`src/rtl/pll_mon_pkg.sv`:
```
// Shared types and helpers for the PLL lock monitor and its synchronizer.
package pll_mon_pkg;

    typedef enum logic [1:0] {
        WAIT_LOCK = 2'd0,
        STABILIZE = 2'd1,
        HOLD      = 2'd2,
        RUN       = 2'd3
    } mon_state_e;

    // Counter width able to hold 0..max(a,b)-1, never narrower than one bit.
    function automatic int unsigned cnt_width(input int unsigned a, input int unsigned b);
        int unsigned m;
        m = (a > b) ? a : b;
        return (m <= 1) ? 1 : $clog2(m);
    endfunction

endpackage

```
`src/rtl/bit_sync.sv`:
```
// N-stage single-bit synchronizer for asynchronous level inputs; clears to 0 on reset.
module bit_sync #(
    parameter int unsigned STAGES = 2
) (
    input  logic clk,
    input  logic rst,
    input  logic d,
    output logic q
);

    if (STAGES < 2) begin : g_bad_stages
        $error("bit_sync: STAGES must be >= 2");
    end

    logic [STAGES-1:0] chain_q;

    always_ff @(posedge clk) begin
        if (rst) begin
            chain_q <= '0;
        end else begin
            chain_q <= {chain_q[STAGES-2:0], d};
        end
    end

    assign q = chain_q[STAGES-1];

endmodule

```
`src/rtl/pll_lock_monitor.sv`:
```
// Qualifies the asynchronous PLL lock and generates a clean reset for the clk_100m domain,
// counting every loss of lock seen while running.
module pll_lock_monitor
    import pll_mon_pkg::*;
#(
    parameter int unsigned SYNC_STAGES       = 2,
    parameter int unsigned STABLE_CYCLES     = 1024,
    parameter int unsigned RESET_HOLD_CYCLES = 16,
    parameter int unsigned LOSS_CNT_W        = 8
) (
    input  logic                  clk_100m,
    input  logic                  rst,
    input  logic                  locked,
    input  logic                  clear_count,
    output logic                  rst_out,
    output logic                  ready,
    output logic                  lock_lost,
    output logic [LOSS_CNT_W-1:0] loss_count
);

    localparam int unsigned CNT_W = cnt_width(STABLE_CYCLES, RESET_HOLD_CYCLES);
    localparam logic [CNT_W-1:0]      STABLE_LAST = CNT_W'(STABLE_CYCLES - 1);
    localparam logic [CNT_W-1:0]      HOLD_LAST   = CNT_W'(RESET_HOLD_CYCLES - 1);
    localparam logic [LOSS_CNT_W-1:0] LOSS_MAX    = '1;

    if (SYNC_STAGES < 2) begin : g_bad_sync
        $error("pll_lock_monitor: SYNC_STAGES must be >= 2");
    end
    if (STABLE_CYCLES < 1) begin : g_bad_stable
        $error("pll_lock_monitor: STABLE_CYCLES must be >= 1");
    end
    if (RESET_HOLD_CYCLES < 1) begin : g_bad_hold
        $error("pll_lock_monitor: RESET_HOLD_CYCLES must be >= 1");
    end
    if (LOSS_CNT_W < 1) begin : g_bad_loss_w
        $error("pll_lock_monitor: LOSS_CNT_W must be >= 1");
    end

    logic                  locked_s;
    mon_state_e            state_q, state_d;
    logic [CNT_W-1:0]      cnt_q, cnt_d;
    logic                  lost_d;
    logic [LOSS_CNT_W-1:0] count_d;

    // Raw lock is only ever observed through this synchronizer.
    bit_sync #(
        .STAGES (SYNC_STAGES)
    ) u_lock_sync (
        .clk (clk_100m),
        .rst (rst),
        .d   (locked),
        .q   (locked_s)
    );

    always_ff @(posedge clk_100m) begin
        if (rst) begin
            state_q    <= WAIT_LOCK;
            cnt_q      <= '0;
            rst_out    <= 1'b1;
            ready      <= 1'b0;
            lock_lost  <= 1'b0;
            loss_count <= '0;
        end else begin
            state_q    <= state_d;
            cnt_q      <= cnt_d;
            rst_out    <= (state_d != RUN);
            ready      <= (state_d == RUN);
            lock_lost  <= lost_d;
            loss_count <= count_d;
        end
    end

    always_comb begin
        state_d = state_q;
        cnt_d   = cnt_q;
        lost_d  = 1'b0;
        count_d = loss_count;

        case (state_q)
            WAIT_LOCK: begin
                cnt_d = '0;
                if (locked_s) begin
                    state_d = STABILIZE;
                end
            end
            STABILIZE: begin
                if (!locked_s) begin
                    state_d = WAIT_LOCK;
                    cnt_d   = '0;
                end else if (cnt_q == STABLE_LAST) begin
                    state_d = HOLD;
                    cnt_d   = '0;
                end else begin
                    cnt_d = cnt_q + CNT_W'(1);
                end
            end
            HOLD: begin
                if (!locked_s) begin
                    state_d = WAIT_LOCK;
                    cnt_d   = '0;
                end else if (cnt_q == HOLD_LAST) begin
                    state_d = RUN;
                    cnt_d   = '0;
                end else begin
                    cnt_d = cnt_q + CNT_W'(1);
                end
            end
            RUN: begin
                cnt_d = '0;
                if (!locked_s) begin
                    state_d = WAIT_LOCK;
                    lost_d  = 1'b1;
                end
            end
            default: begin
                state_d = WAIT_LOCK;
                cnt_d   = '0;
            end
        endcase

        // A loss coinciding with a clear is kept as the first event after the clear.
        if (clear_count) begin
            count_d = lost_d ? LOSS_CNT_W'(1) : '0;
        end else if (lost_d && (loss_count != LOSS_MAX)) begin
            count_d = loss_count + LOSS_CNT_W'(1);
        end
    end

endmodule

```
`config.mk`:
```
export PLATFORM = asap7
export DESIGN_NAME = pll_lock_monitor
export DESIGN_NICKNAME = d
export VERILOG_FILES = /design/src/rtl/pll_mon_pkg.sv /design/src/rtl/bit_sync.sv /design/src/rtl/pll_lock_monitor.sv
export SDC_FILE = /design/constraint.sdc
export NUM_CORES = 1
export LEC_CHECK = 0
export BUFFER_PORTS_ARGS = -buffer_cell BUFx2_ASAP7_75t_R
export CAP_MARGIN = 10
export CORE_ASPECT_RATIO = 0.7
export CORE_UTILIZATION = 45
export CORNER = BC
export CTS_BUF_LIST = BUFx4_ASAP7_75t_R
export CTS_CLUSTER_SIZE = 25
export DETAILED_ROUTE_END_ITERATION = 8
export PLACE_DENSITY_LB_ADDON = 0.2
export SYNTH_ARGS = -nofsm -noshare
export SYNTH_HDL_FRONTEND = slang
export SYNTH_SLANG_ARGS = --single-unit
```
`constraint.sdc`:
```
# times in ps, capacitances in fF
create_clock -name clk_100m -period 230 [get_ports clk_100m]
set_input_delay 46 -clock clk_100m [delete_from_list [all_inputs] [get_ports clk_100m]]
set_output_delay 46 -clock clk_100m [all_outputs]
set_load 2 [all_outputs]
```
==> impl_table.tex, run 1 <==
\begin{tabular}{lr}
\hline
Metric & Value \\
\hline
\multicolumn{2}{l}{\textbf{Outcome}} \\
Outcome & complete, no violations \\
\multicolumn{2}{l}{\textbf{Clocking}} \\
H-tree depth & 1 \\
CTS tree & done \\
Number of sinks driven by the clock tree & 25 \\
Worst-Skew Late Latency & 40 ps \\
Clock buffer count from CTS & 3 \\
Post-CTS Hold Fix Bufs & 0 \\
Root cell of the clock tree & BUFx4\_ASAP7\_75t\_R \\
Post-CTS Repair Setup Buffers & 0 \\
Clk pin slew, worst setup/hold paths & 19 ps \\
CTS-repair resized insts & 0 \\
Maximum root-to-sink buffer count & 2 \\
\multicolumn{2}{l}{\textbf{Worst setup path}} \\
Biggest fanout along the worst timing path & 8 \\
Crit path capture type & flip-flop \\
Setup CP Type & flip-flop to flip-flop \\
Startpoint type of the worst setup path & flip-flop \\
Required arrival time at the worst endpoint & 263 ps \\
Critical path data arrival time & 221 ps \\
\multicolumn{2}{l}{\textbf{Timing}} \\
Hold\_ws & about 15 ps \\
Largest clock skew in the final design & 2.02 ps \\
Sum of negative setup slack & 0 ps \\
Fin crit share & 0.817 \\
Peak Freq & 5320 MHz \\
Worst max-slew margin expressed relative to the limit & 0.845 \\
Final number of setup-violating endpoints & 0 \\
Hold Vio Cnt, Final & 0 \\
Shortest period the worst path allows & approximately 190 ps \\
Transition time of the tightest slew-check pin & 49.5 ps \\
Setup repair after global routing missed its margin & false \\
Final max-slew violation count & 0 \\
\multicolumn{2}{l}{\textbf{Global route}} \\
Pin count of the biggest net entering global routing & 14 \\
Gr usage total & 0.0509 \\
Vias in the first global route & around 1100 \\
Total congestion overflow after global routing & 0 \\
Global-route wire length before repair & 433 µm \\
\multicolumn{2}{l}{\textbf{Power and ir drop}} \\
Static leakage & 11.5 nW \\
Internal power summed over all cells & 208 µW \\
Relative contribution of combinational cells to total power & 0.023 \\
Pwr dens & between 10000 and 15000 mW/mm² \\
Sequential Power Share & 0.633 \\
Clock share of power & 0.344 \\
Switching component of the power & 52.0 µW \\
Share of total power consumed by net switching & 0.200 \\
Maximum resistive drop on vdd & between 4 and 5 mV \\
\multicolumn{2}{l}{\textbf{Synth}} \\
Synth warn & 1 \\
Post-Syn Instances & 126 \\
Cell area after synthesis & 16.6 µm² \\
Flop and latch count out of synthesis & 25 \\
Sequential element share of the synthesized area & 0.438 \\
Number of distinct library cells after synthesis & 25 \\
Syn Area/Cell & 0.132 µm² \\
Net count of the mapped netlist & 130 \\
\multicolumn{2}{l}{\textbf{Die}} \\
Die Height & 7.09 µm \\
Top-level port count & 15 \\
Floorplan Core Area & 35.2 µm² \\
Total number of placement rows & 18 \\
Die Width & slightly above 9 µm \\
Initial Utilization & 0.473 \\
Die Footprint & 65.7 µm² \\
\multicolumn{2}{l}{\textbf{Cells and area}} \\
Fill cell total of the finished layout & just under 200 \\
Non-filler cells, final & 178 \\
Commonest cells after routing, fill and taps aside & 25 x DFFHQNx1\_ASAP7\_75t\_R, 18 x INVx1\_ASAP7\_75t\_R, 14 x BUFx2\_ASAP7\_75t\_R \\
Most common cell after layout, fill and taps aside & DFFHQNx1\_ASAP7\_75t\_R \\
Layout overhead on the synthesized area & 13.6\% \\
Total Nets Final & 147 \\
Proportion of layout cells with a drive suffix above 1 & 0.310 \\
Antenna fix cells & 0 \\
\multicolumn{2}{l}{\textbf{Placement}} \\
Placer congestion estimate & 0.500 \\
Buffers on Ports & 14 \\
Placed Cells incl. Taps & 174 \\
Post-DP HPWL & a little under 200 µm \\
\multicolumn{2}{l}{\textbf{Drt}} \\
DR vias & 1109 \\
Routed Antenna Nets & 0 \\
Vias/cell & 6.23 \\
Mean routed wirelength per cell & 1.41 µm \\
First-iteration detailed-routing DRC count & 35 \\
Number of remaining DRC errors & 0 \\
Wire length reported by the detailed router & roughly 250 µm \\
TritonRoute pass-1 iters & 3 \\
\multicolumn{2}{l}{\textbf{Flow run}} \\
Max-cap check violation count & 0 \\
\multicolumn{2}{l}{\textbf{Worst hold path}} \\
Hold crit path type & primary input to flip-flop \\
\hline
\end{tabular}
synth_stat cells (all sizes together):
cell type | n | area (µm²)
XOR2 | 3 | 0.481
NAND2 | 8 | 0.700
OA21 | 4 | 0.408
OA211 | 2 | 0.233
AO22 | 1 | 0.146
BUF | 2 | 0.219
OR3 | 9 | 0.875
DFFHQN | 25 | 7.29
INV | 18 | 0.787
AND5 | 2 | 0.233
AND3 | 13 | 1.14
OR4 | 7 | 0.714
AND2 | 9 | 0.787
NAND3 | 1 | 0.160
AND4 | 2 | 0.219
OR2 | 2 | 0.204
OR5 | 2 | 0.233
AO21 | 3 | 0.262
NOR2 | 7 | 0.612
OAI21 | 4 | 0.467
AO31 | 2 | 0.467
state kept, by name, summed over array words and instances, names as in the netlist:
name	flops
cnt_q	10
loss_count	8
state_q	2
u_lock_sync.chain_q	2
lock_lost	1
ready	1
rst_out	1
cell type report:
type | instances | area [µm²] | area share
sequential | 25 | 7.29 | 0.386
timing repair buffer | 14 | 1.02 | 0.0540
multi-input combinational | 81 | 8.34 | 0.441
tap | 36 | 1.05 | 0.0556
clock buffer | 4 | 0.408 | 0.0216
inverter | 18 | 0.787 | 0.0417
metrics by stage:
stage	power, mW	cell area (µm²)	util	setup slack (ps)
final	0.260	18.9	0.537	42.1
after CTS	0.262	18.9	0.537	42.7
after global placement	0.177	18.5	0.526	41.6
after detailed placement	0.177	18.5	0.526	39.4
after global routing	0.266	18.9	0.537	38.1
after floorplan	0.175	16.6	-	46.8
critical path: stages, from the launching register on:
cell,delay [ps]
DFFHQNx1_ASAP7_75t_R,50
OR4x1_ASAP7_75t_R,47
OR3x4_ASAP7_75t_R,40
XOR2x2_ASAP7_75t_R,26
AND3x1_ASAP7_75t_R,17
power by group through the flow:
| stage | sequential [mW] | combinational [mW] | clock, mW |
|---|---|---|---|
| 6_report | 0.164 | 0.00604 | 0.0892 |
| 5_1_grt | 0.164 | 0.00641 | 0.0953 |
| 4_1_cts | 0.164 | 0.00608 | 0.0920 |
| 3_5_place_dp | 0.171 | 0.00608 | 0 |
| 3_3_place_gp | 0.171 | 0.00597 | 0 |
| 2_1_floorplan | 0.170 | 0.00421 | 0 |
per-layer routing:
metal  global-route usage  up-vias  routed length (µm)
M1                      -      463                   -
M2                  0.124      596                 118
M3                 0.0871       42                 104
M4                 0.0290        8                  21
M5                 0.0101        0                   6
M6                      0        0                   0
M7                      0        -                   0
path summary, 6_finish.rpt:
kind	startpoint	to	slack (ps)	cells after the start
min	rst	u_lock_sync.chain_q[1]	15	2
max	cnt_q[0]	cnt_q[6]	42	4
max reg2reg	cnt_q[0]	cnt_q[6]	42	4
min reg2reg	u_lock_sync.chain_q[0]	u_lock_sync.chain_q[1]	33	1
cells by family after synthesis:
kind of cell | share of synthesized area
AND/OR/NAND/NOR | 0.353
flip-flops | 0.438
buffers and inverters | 0.0605
AO/OA/AOI/OAI | 0.119
XOR/XNOR | 0.0289
(Power assumes the default switching activity.)
==> inputs of run 2 (changes only) <==
clock period = 170 ps   (was 230 ps; I/O delays follow)
==> run 2 against run 1 <==
Net effect:
- the run now ends with setup timing unresolved
- highest routed layer unchanged
- critical path type unchanged
- die area stayed put
- design area is 9.6% higher
- register-to-register slack worse by 42 ps
- global-route usage is 0.47 points higher
- maximum frequency is 10% higher
- clock power is 26% higher
- final cell count is 12% higher
- clock skew is 0.71 ps higher
- count of clock-buffer cells in the layout is 1 lower
==> impl_table.tex, run 2 (synthesis results as in run 1) <==
\begin{tabular}{lr}
\hline
Metric & Value \\
\hline
\multicolumn{2}{l}{\textbf{Cells and area}} \\
Flip-flop count of the largest register after layout & 10 (unchanged) \\
Non-filler cells, final & 199 (was 178) \\
Total Nets Final & 168 (was 147) \\
Util after Layout & 0.589 (was 0.537) \\
Register containing the most flip-flops in the final layout & cnt\_q (unchanged) \\
Fill cell total of the finished layout & 190 (was 194) \\
Commonest cells after routing, fill and taps aside & 25 x DFFHQNx1\_ASAP7\_75t\_R, 21 x BUFx3\_ASAP7\_75t\_R, 17 x INVx1\_ASAP7\_75t\_R (was 25 x DFFHQNx1\_ASAP7\_75t\_R, 18 x INVx1\_ASAP7\_75t\_R, 14 x BUFx2\_ASAP7\_75t\_R) \\
Proportion of layout cells with a drive suffix above 1 & 0.411 (was 0.310) \\
Largest registers & cnt\_q: 10 flops, loss\_count: 8 flops (unchanged) \\
Antenna fix cells & 0 (unchanged) \\
Most common cell after layout, fill and taps aside & DFFHQNx1\_ASAP7\_75t\_R (unchanged) \\
Layout overhead on the synthesized area & 24.5\% (was 13.6\%) \\
\multicolumn{2}{l}{\textbf{Timing}} \\
Setup repair after global routing missed its margin & true (was false) \\
Shortest period the worst path allows & 170 ps (was 188 ps) \\
Post-route worst setup slack & -0.323 ps (was 42.1 ps) \\
Peak Freq & 5870 MHz (was 5320 MHz) \\
Transition time of the tightest slew-check pin & 40.8 ps (was 49.5 ps) \\
Worst max-slew margin expressed relative to the limit & 0.873 (was 0.845) \\
Largest clock skew in the final design & 2.73 ps (was 2.02 ps) \\
Sum of negative setup slack & -0.323 ps (was 0 ps) \\
Final max-slew violation count & 0 (unchanged) \\
Final number of setup-violating endpoints & 1 (was 0) \\
Hold Vio Cnt, Final & 0 (unchanged) \\
Fin crit share & 1.00 (was 0.817) \\
Hold\_ws & 1.06 ps (was 14.6 ps) \\
\multicolumn{2}{l}{\textbf{Worst setup path}} \\
Crit path capture type & flip-flop (unchanged) \\
Cell family with most CP delay & simple AND/OR/NAND/NOR gates (unchanged) \\
Critical path buffer and inverter count & 0 (unchanged) \\
Setup CP Type & flip-flop to flip-flop (unchanged) \\
Required arrival time at the worst endpoint & 203 ps (was 263 ps) \\
Worst-path cell with the longest stage delay & OR4x2\_ASAP7\_75t\_R (was DFFHQNx1\_ASAP7\_75t\_R) \\
Critical path data arrival time & 203 ps (was 221 ps) \\
Biggest cell delay along the critical path & 41 ps (was 50 ps) \\
Cell chain of the critical path & OR4x2, OR3x4, XOR2x2, AND3x1 (was OR4x1, OR3x4, XOR2x2, AND3x1) \\
Startpoint type of the worst setup path & flip-flop (unchanged) \\
Biggest fanout along the worst timing path & 7 (was 8) \\
\multicolumn{2}{l}{\textbf{Placement}} \\
Post-DP HPWL & 225 µm (was 196 µm) \\
Buffers on Ports & 14 (unchanged) \\
Placer congestion estimate & 0.500 (about the same) \\
Placed Cells incl. Taps & 193 (was 174) \\
\multicolumn{2}{l}{\textbf{Die}} \\
Total number of placement rows & 18 (unchanged) \\
Die Height & 7.09 µm (unchanged) \\
Top-level port count & 15 (unchanged) \\
Die Width & 9.27 µm (unchanged) \\
Initial Utilization & 0.473 (unchanged) \\
Die Footprint & 65.7 µm² (unchanged) \\
Floorplan Core Area & 35.2 µm² (unchanged) \\
\multicolumn{2}{l}{\textbf{Global route}} \\
Pin count of the biggest net entering global routing & 15 (was 14) \\
Gr usage total & 0.0556 (was 0.0509) \\
Total congestion overflow after global routing & 0 (unchanged) \\
Global-route wire length before repair & 476 µm (was 433 µm) \\
Vias in the first global route & 1145 (was 1055) \\
\multicolumn{2}{l}{\textbf{Clocking}} \\
Number of sinks driven by the clock tree & 25 (unchanged) \\
Post-CTS Hold Fix Bufs & 0 (unchanged) \\
H-tree depth & 1 (unchanged) \\
Maximum root-to-sink buffer count & 2 (unchanged) \\
CTS tree & done (unchanged) \\
Clk pin slew, worst setup/hold paths & 20 ps (was 19 ps) \\
Root cell of the clock tree & BUFx4\_ASAP7\_75t\_R (unchanged) \\
Worst-Skew Late Latency & 41 ps (was 40 ps) \\
Clock buffer count from CTS & 3 (unchanged) \\
\multicolumn{2}{l}{\textbf{Drt}} \\
DR vias & 1228 (was 1109) \\
Number of remaining DRC errors & 0 (unchanged) \\
First-iteration detailed-routing DRC count & 31 (was 35) \\
Wire length reported by the detailed router & 290 µm (was 251 µm) \\
Routed Antenna Nets & 0 (unchanged) \\
Mean routed wirelength per cell & 1.46 µm (was 1.41 µm) \\
TritonRoute pass-1 iters & 4 (was 3) \\
Vias/cell & 6.17 (was 6.23) \\
\multicolumn{2}{l}{\textbf{Outcome}} \\
Violations in the final reports & setup timing \\
Outcome & finished, violations left (was complete, no violations) \\
\multicolumn{2}{l}{\textbf{Worst hold path}} \\
Hold crit path type & primary input to flip-flop (unchanged) \\
\multicolumn{2}{l}{\textbf{Power and ir drop}} \\
Maximum resistive drop on vdd & 6.06 mV (was 4.09 mV) \\
Pwr dens & 16600 mW/mm² (was 13700 mW/mm²) \\
Static leakage & 14.7 nW (was 11.5 nW) \\
\multicolumn{2}{l}{\textbf{Flow run}} \\
Max-cap check violation count & 0 (unchanged) \\
\hline
\end{tabular}
## run 2: worst register-to-register path, stage by stage, from the launching register on
cell	delay (ps)
DFFHQNx1_ASAP7_75t_R	40
OR4x2_ASAP7_75t_R	41
OR3x4_ASAP7_75t_R	38
XOR2x2_ASAP7_75t_R	25
AND3x1_ASAP7_75t_R	18
## run 2: report_power, final
group | switching, mW | total (mW) | internal (mW)
logic | 0.00571 | 0.00941 | 0.00370
clock network | 0.0677 | 0.112 | 0.0447
registers | 0.000745 | 0.222 | 0.221
## run 2: what timing repair did
item / in CTS / in global routing
setup endpoints to repair: 2 / 3
resized for setup: 1 / 1
pin swaps: 0 / 2
setup buffers: 0 / 2
## run 2: final cells by class
| type | instances | area [µm²] | area share |
|---|---|---|---|
| multi-input combinational | 81 | 8.35 | 0.403 |
| tap | 36 | 1.05 | 0.0507 |
| timing repair buffer | 35 | 2.86 | 0.138 |
| clock inverter | 1 | 0.0583 | 0.00281 |
| inverter | 18 | 0.802 | 0.0387 |
| sequential | 25 | 7.29 | 0.352 |
| clock buffer | 3 | 0.306 | 0.0148 |
## run 2: through the flow
step	power [mW]	worst slack (ps)	instance area, µm²
floorplan	0.236	-12.1	16.6
global placement	0.240	-3.13	20.1
detailed placement	0.240	-5.06	20.1
CTS	0.345	0.305	20.5
global route	0.351	-3.70	20.7
finish	0.344	-0.323	20.7
## run 2: worst paths after layout
path,from,end,slack [ps],cells after the start
worst max-delay path,cnt_q[3],cnt_q[6],-0.3,4
worst min-delay path,rst,u_lock_sync.chain_q[1],1,2
worst max register to register,cnt_q[3],cnt_q[6],-0.3,4
worst min register to register,u_lock_sync.chain_q[0],u_lock_sync.chain_q[1],34,1
## run 2: layer usage
layer / vias to the layer above / global-route usage / wire length, µm
M7: - / 0 / 0
M5: 0 / 0.00804 / 3
M2: 638 / 0.133 / 126
M6: 0 / 0 / 0
M4: 10 / 0.0296 / 31
M3: 75 / 0.101 / 128
M1: 505 / - / -
==> inputs of run 3 (changes only) <==
CTS_BUF_LIST = BUFx8_ASAP7_75t_R   (was BUFx4_ASAP7_75t_R)
==> run 3 against run 2 <==
Net effect:
- the run now ends clean
- critical path depth stayed put
- worst setup slack improved by 1.9 ps
- maximum frequency grew 1.1%
- power rose by 12%
- via count is 3.6% lower
- die area unchanged
- combinational power down 0.7%
- global-route usage grew 0.14 points
- non-clock buffer count shrank 1
==> impl_table.tex, run 3 (synthesis results as in run 1) <==
\begin{tabular}{lr}
\hline
Metric & Value \\
\hline
\multicolumn{2}{l}{\textbf{Outcome}} \\
Outcome & complete, no violations (was finished, violations left) \\
\multicolumn{2}{l}{\textbf{Timing}} \\
Final number of setup-violating endpoints & 0 (was 1) \\
Hold Vio Cnt, Final & 0 (unchanged) \\
Peak Freq & 5940 MHz (was 5870 MHz) \\
Final max-slew violation count & 0 (unchanged) \\
Transition time of the tightest slew-check pin & 40.1 ps (was 40.8 ps) \\
Largest clock skew in the final design & 1.80 ps (was 2.73 ps) \\
Setup repair after global routing missed its margin & true (unchanged) \\
Hold\_ws & 8.38 ps (was 1.06 ps) \\
Shortest period the worst path allows & 168 ps (was 170 ps) \\
Worst max-slew margin expressed relative to the limit & 0.875 (was 0.873) \\
Post-route worst setup slack & 1.55 ps (was -0.323 ps) \\
Fin crit share & 0.991 (was 1.00) \\
\multicolumn{2}{l}{\textbf{Worst setup path}} \\
Cell chain of the critical path & OR4x2, OR3x4, XOR2x2, AND3x1 (unchanged) \\
Setup CP Type & flip-flop to flip-flop (unchanged) \\
Biggest cell delay along the critical path & 41 ps (about the same) \\
Worst-path cell with the longest stage delay & OR4x2\_ASAP7\_75t\_R (unchanged) \\
Startpoint type of the worst setup path & flip-flop (unchanged) \\
Biggest fanout along the worst timing path & 7 (unchanged) \\
Critical path data arrival time & 196 ps (was 203 ps) \\
Required arrival time at the worst endpoint & 197 ps (was 203 ps) \\
Source of the critical timing path & cnt\_q[3] (unchanged) \\
Critical path buffer and inverter count & 0 (unchanged) \\
R2R depth & 4 (unchanged) \\
Setup slack, reg-to-reg & 2 ps (was -0.3 ps) \\
Endpoint of the most critical register-to-register path & cnt\_q[6] (unchanged) \\
Cell family with most CP delay & simple AND/OR/NAND/NOR gates (unchanged) \\
Crit path capture type & flip-flop (unchanged) \\
Start of the worst register-to-register path & cnt\_q[3] (unchanged) \\
\multicolumn{2}{l}{\textbf{Drt}} \\
Post-route M2 wirelength & 129 µm (was 126 µm) \\
Mean routed wirelength per cell & 1.41 µm (was 1.46 µm) \\
First-iteration detailed-routing DRC count & 20 (was 31) \\
TritonRoute pass-1 iters & 4 (unchanged) \\
M3 routed wirelength & 111 µm (was 128 µm) \\
DR vias & 1184 (was 1228) \\
WL M4 & 30 µm (was 31 µm) \\
Vias/cell & 5.98 (was 6.17) \\
Routed Antenna Nets & 0 (unchanged) \\
Number of remaining DRC errors & 0 (unchanged) \\
Wire length reported by the detailed router & 279 µm (was 290 µm) \\
\multicolumn{2}{l}{\textbf{Die}} \\
Initial Utilization & 0.473 (unchanged) \\
Die Height & 7.09 µm (unchanged) \\
Die Width & 9.27 µm (unchanged) \\
Top-level port count & 15 (unchanged) \\
Floorplan Core Area & 35.2 µm² (unchanged) \\
Die Footprint & 65.7 µm² (unchanged) \\
Total number of placement rows & 18 (unchanged) \\
\multicolumn{2}{l}{\textbf{Worst hold path}} \\
Hold crit path type & primary input to flip-flop (unchanged) \\
Hold Path Cell Cnt & 2 (unchanged) \\
Worst Min Path Start & rst (unchanged) \\
Hold worst-path end & u\_lock\_sync.chain\_q[1] (unchanged) \\
\multicolumn{2}{l}{\textbf{Placement}} \\
Worst setup timing slack at the placement stage & -5.06 ps (unchanged) \\
Buffers on Ports & 14 (unchanged) \\
Placed inst area & 20.1 µm² (unchanged) \\
Post-DP HPWL & 225 µm (unchanged) \\
Placer congestion estimate & 0.500 (unchanged) \\
\multicolumn{2}{l}{\textbf{Clocking}} \\
CTS tree & done (unchanged) \\
Number of sinks driven by the clock tree & 25 (unchanged) \\
Post-CTS Hold Fix Bufs & 0 (unchanged) \\
Clk pin slew, worst setup/hold paths & 13 ps (was 20 ps) \\
Worst-Skew Late Latency & 35 ps (was 41 ps) \\
Clock buffer count from CTS & 3 (unchanged) \\
H-tree depth & 1 (unchanged) \\
Maximum root-to-sink buffer count & 2 (unchanged) \\
Root cell of the clock tree & BUFx8\_ASAP7\_75t\_R (was BUFx4\_ASAP7\_75t\_R) \\
\multicolumn{2}{l}{\textbf{Global route}} \\
Gr usage total & 0.0570 (was 0.0556) \\
Global-route wire length before repair & 477 µm (was 476 µm) \\
Pin count of the biggest net entering global routing & 15 (unchanged) \\
Total congestion overflow after global routing & 0 (unchanged) \\
Vias in the first global route & 1133 (was 1145) \\
\multicolumn{2}{l}{\textbf{Cells and area}} \\
Layout overhead on the synthesized area & 25.2\% (was 24.5\%) \\
Proportion of layout cells with a drive suffix above 1 & 0.401 (was 0.411) \\
Flip-flop count of the largest register after layout & 10 (unchanged) \\
Total Nets Final & 167 (was 168) \\
Register containing the most flip-flops in the final layout & cnt\_q (unchanged) \\
Largest registers & cnt\_q: 10 flops, loss\_count: 8 flops (unchanged) \\
Final instance area & 20.8 µm² (was 20.7 µm²) \\
Most common cell after layout, fill and taps aside & DFFHQNx1\_ASAP7\_75t\_R (unchanged) \\
Commonest cells after routing, fill and taps aside & 25 x DFFHQNx1\_ASAP7\_75t\_R, 20 x BUFx3\_ASAP7\_75t\_R, 18 x INVx1\_ASAP7\_75t\_R (was 25 x DFFHQNx1\_ASAP7\_75t\_R, 21 x BUFx3\_ASAP7\_75t\_R, 17 x INVx1\_ASAP7\_75t\_R) \\
Antenna fix cells & 0 (unchanged) \\
Fill cell total of the finished layout & 193 (was 190) \\
\multicolumn{2}{l}{\textbf{Power and ir drop}} \\
Pwr dens & 18500 mW/mm² (was 16600 mW/mm²) \\
Total Power & 385 µW (was 344 µW) \\
Maximum resistive drop on vdd & 6.06 mV (about the same) \\
Static leakage & 14.7 nW (about the same) \\
\multicolumn{2}{l}{\textbf{Flow run}} \\
Max-cap check violation count & 0 (unchanged) \\
\hline
\end{tabular}
run 3: layout make-up:
class | count | area (µm²) | area share
clock buffer | 3 | 0.525 | 0.0252
sequential | 25 | 7.29 | 0.350
multi-input combinational | 81 | 8.35 | 0.401
inverter | 18 | 0.787 | 0.0378
timing repair buffer | 34 | 2.77 | 0.133
tap | 36 | 1.05 | 0.0504
clock inverter | 1 | 0.0583 | 0.00280
run 3: per-stage QoR:
step           std cells  TNS, ps   util
3_5_place_dp         193    -7.85  0.573
4_1_cts              197        0  0.590
6_report             198        0  0.592
2_1_floorplan        126    -48.6      -
5_1_grt              198    -2.39  0.592
3_3_place_gp         193    -3.88  0.573
run 3: worst max path at each step:
| stage | to | slack, ps | cells after the start |
|---|---|---|---|
| 5_1_grt | cnt_q[6] | -2 | 4 |
| 2_1_floorplan | cnt_q[6] | -12 | 5 |
| 3_5_place_dp | cnt_q[6] | -5 | 4 |
| 6_report | cnt_q[6] | 2 | 4 |
| 4_1_cts | cnt_q[4] | 1 | 4 |
| 3_3_place_gp | cnt_q[6] | -3 | 4 |
run 3: worst register-to-register path: stages, from the launching register on:
cell and delay (ps):
DFFHQNx1_ASAP7_75t_R 38, OR4x2_ASAP7_75t_R 41, OR3x4_ASAP7_75t_R 39, XOR2x2_ASAP7_75t_R 25, AND3x1_ASAP7_75t_R 18
run 3: timing repair:
action,in CTS,in global routing
setup buffers,0,1
pin swaps,0,4
gates cloned,0,0
setup endpoints to repair,2,4
gates resized for setup,1,0
run 3: routing by layer:
metal	vias up	global-route usage	share of wire
M2	603	0.132	0.46
M1	503	-	-
M6	0	0	0
M4	12	0.0296	0.11
M7	-	0	0
M3	66	0.100	0.40
M5	0	0.0181	0.022
run 3: power by group:
part | total [mW] | switching, mW | internal (mW)
logic | 0.00934 | 0.00563 | 0.00370
clock network | 0.153 | 0.0703 | 0.0823
registers | 0.223 | 0.000711 | 0.223
total | 0.385 | 0.0766 | 0.309
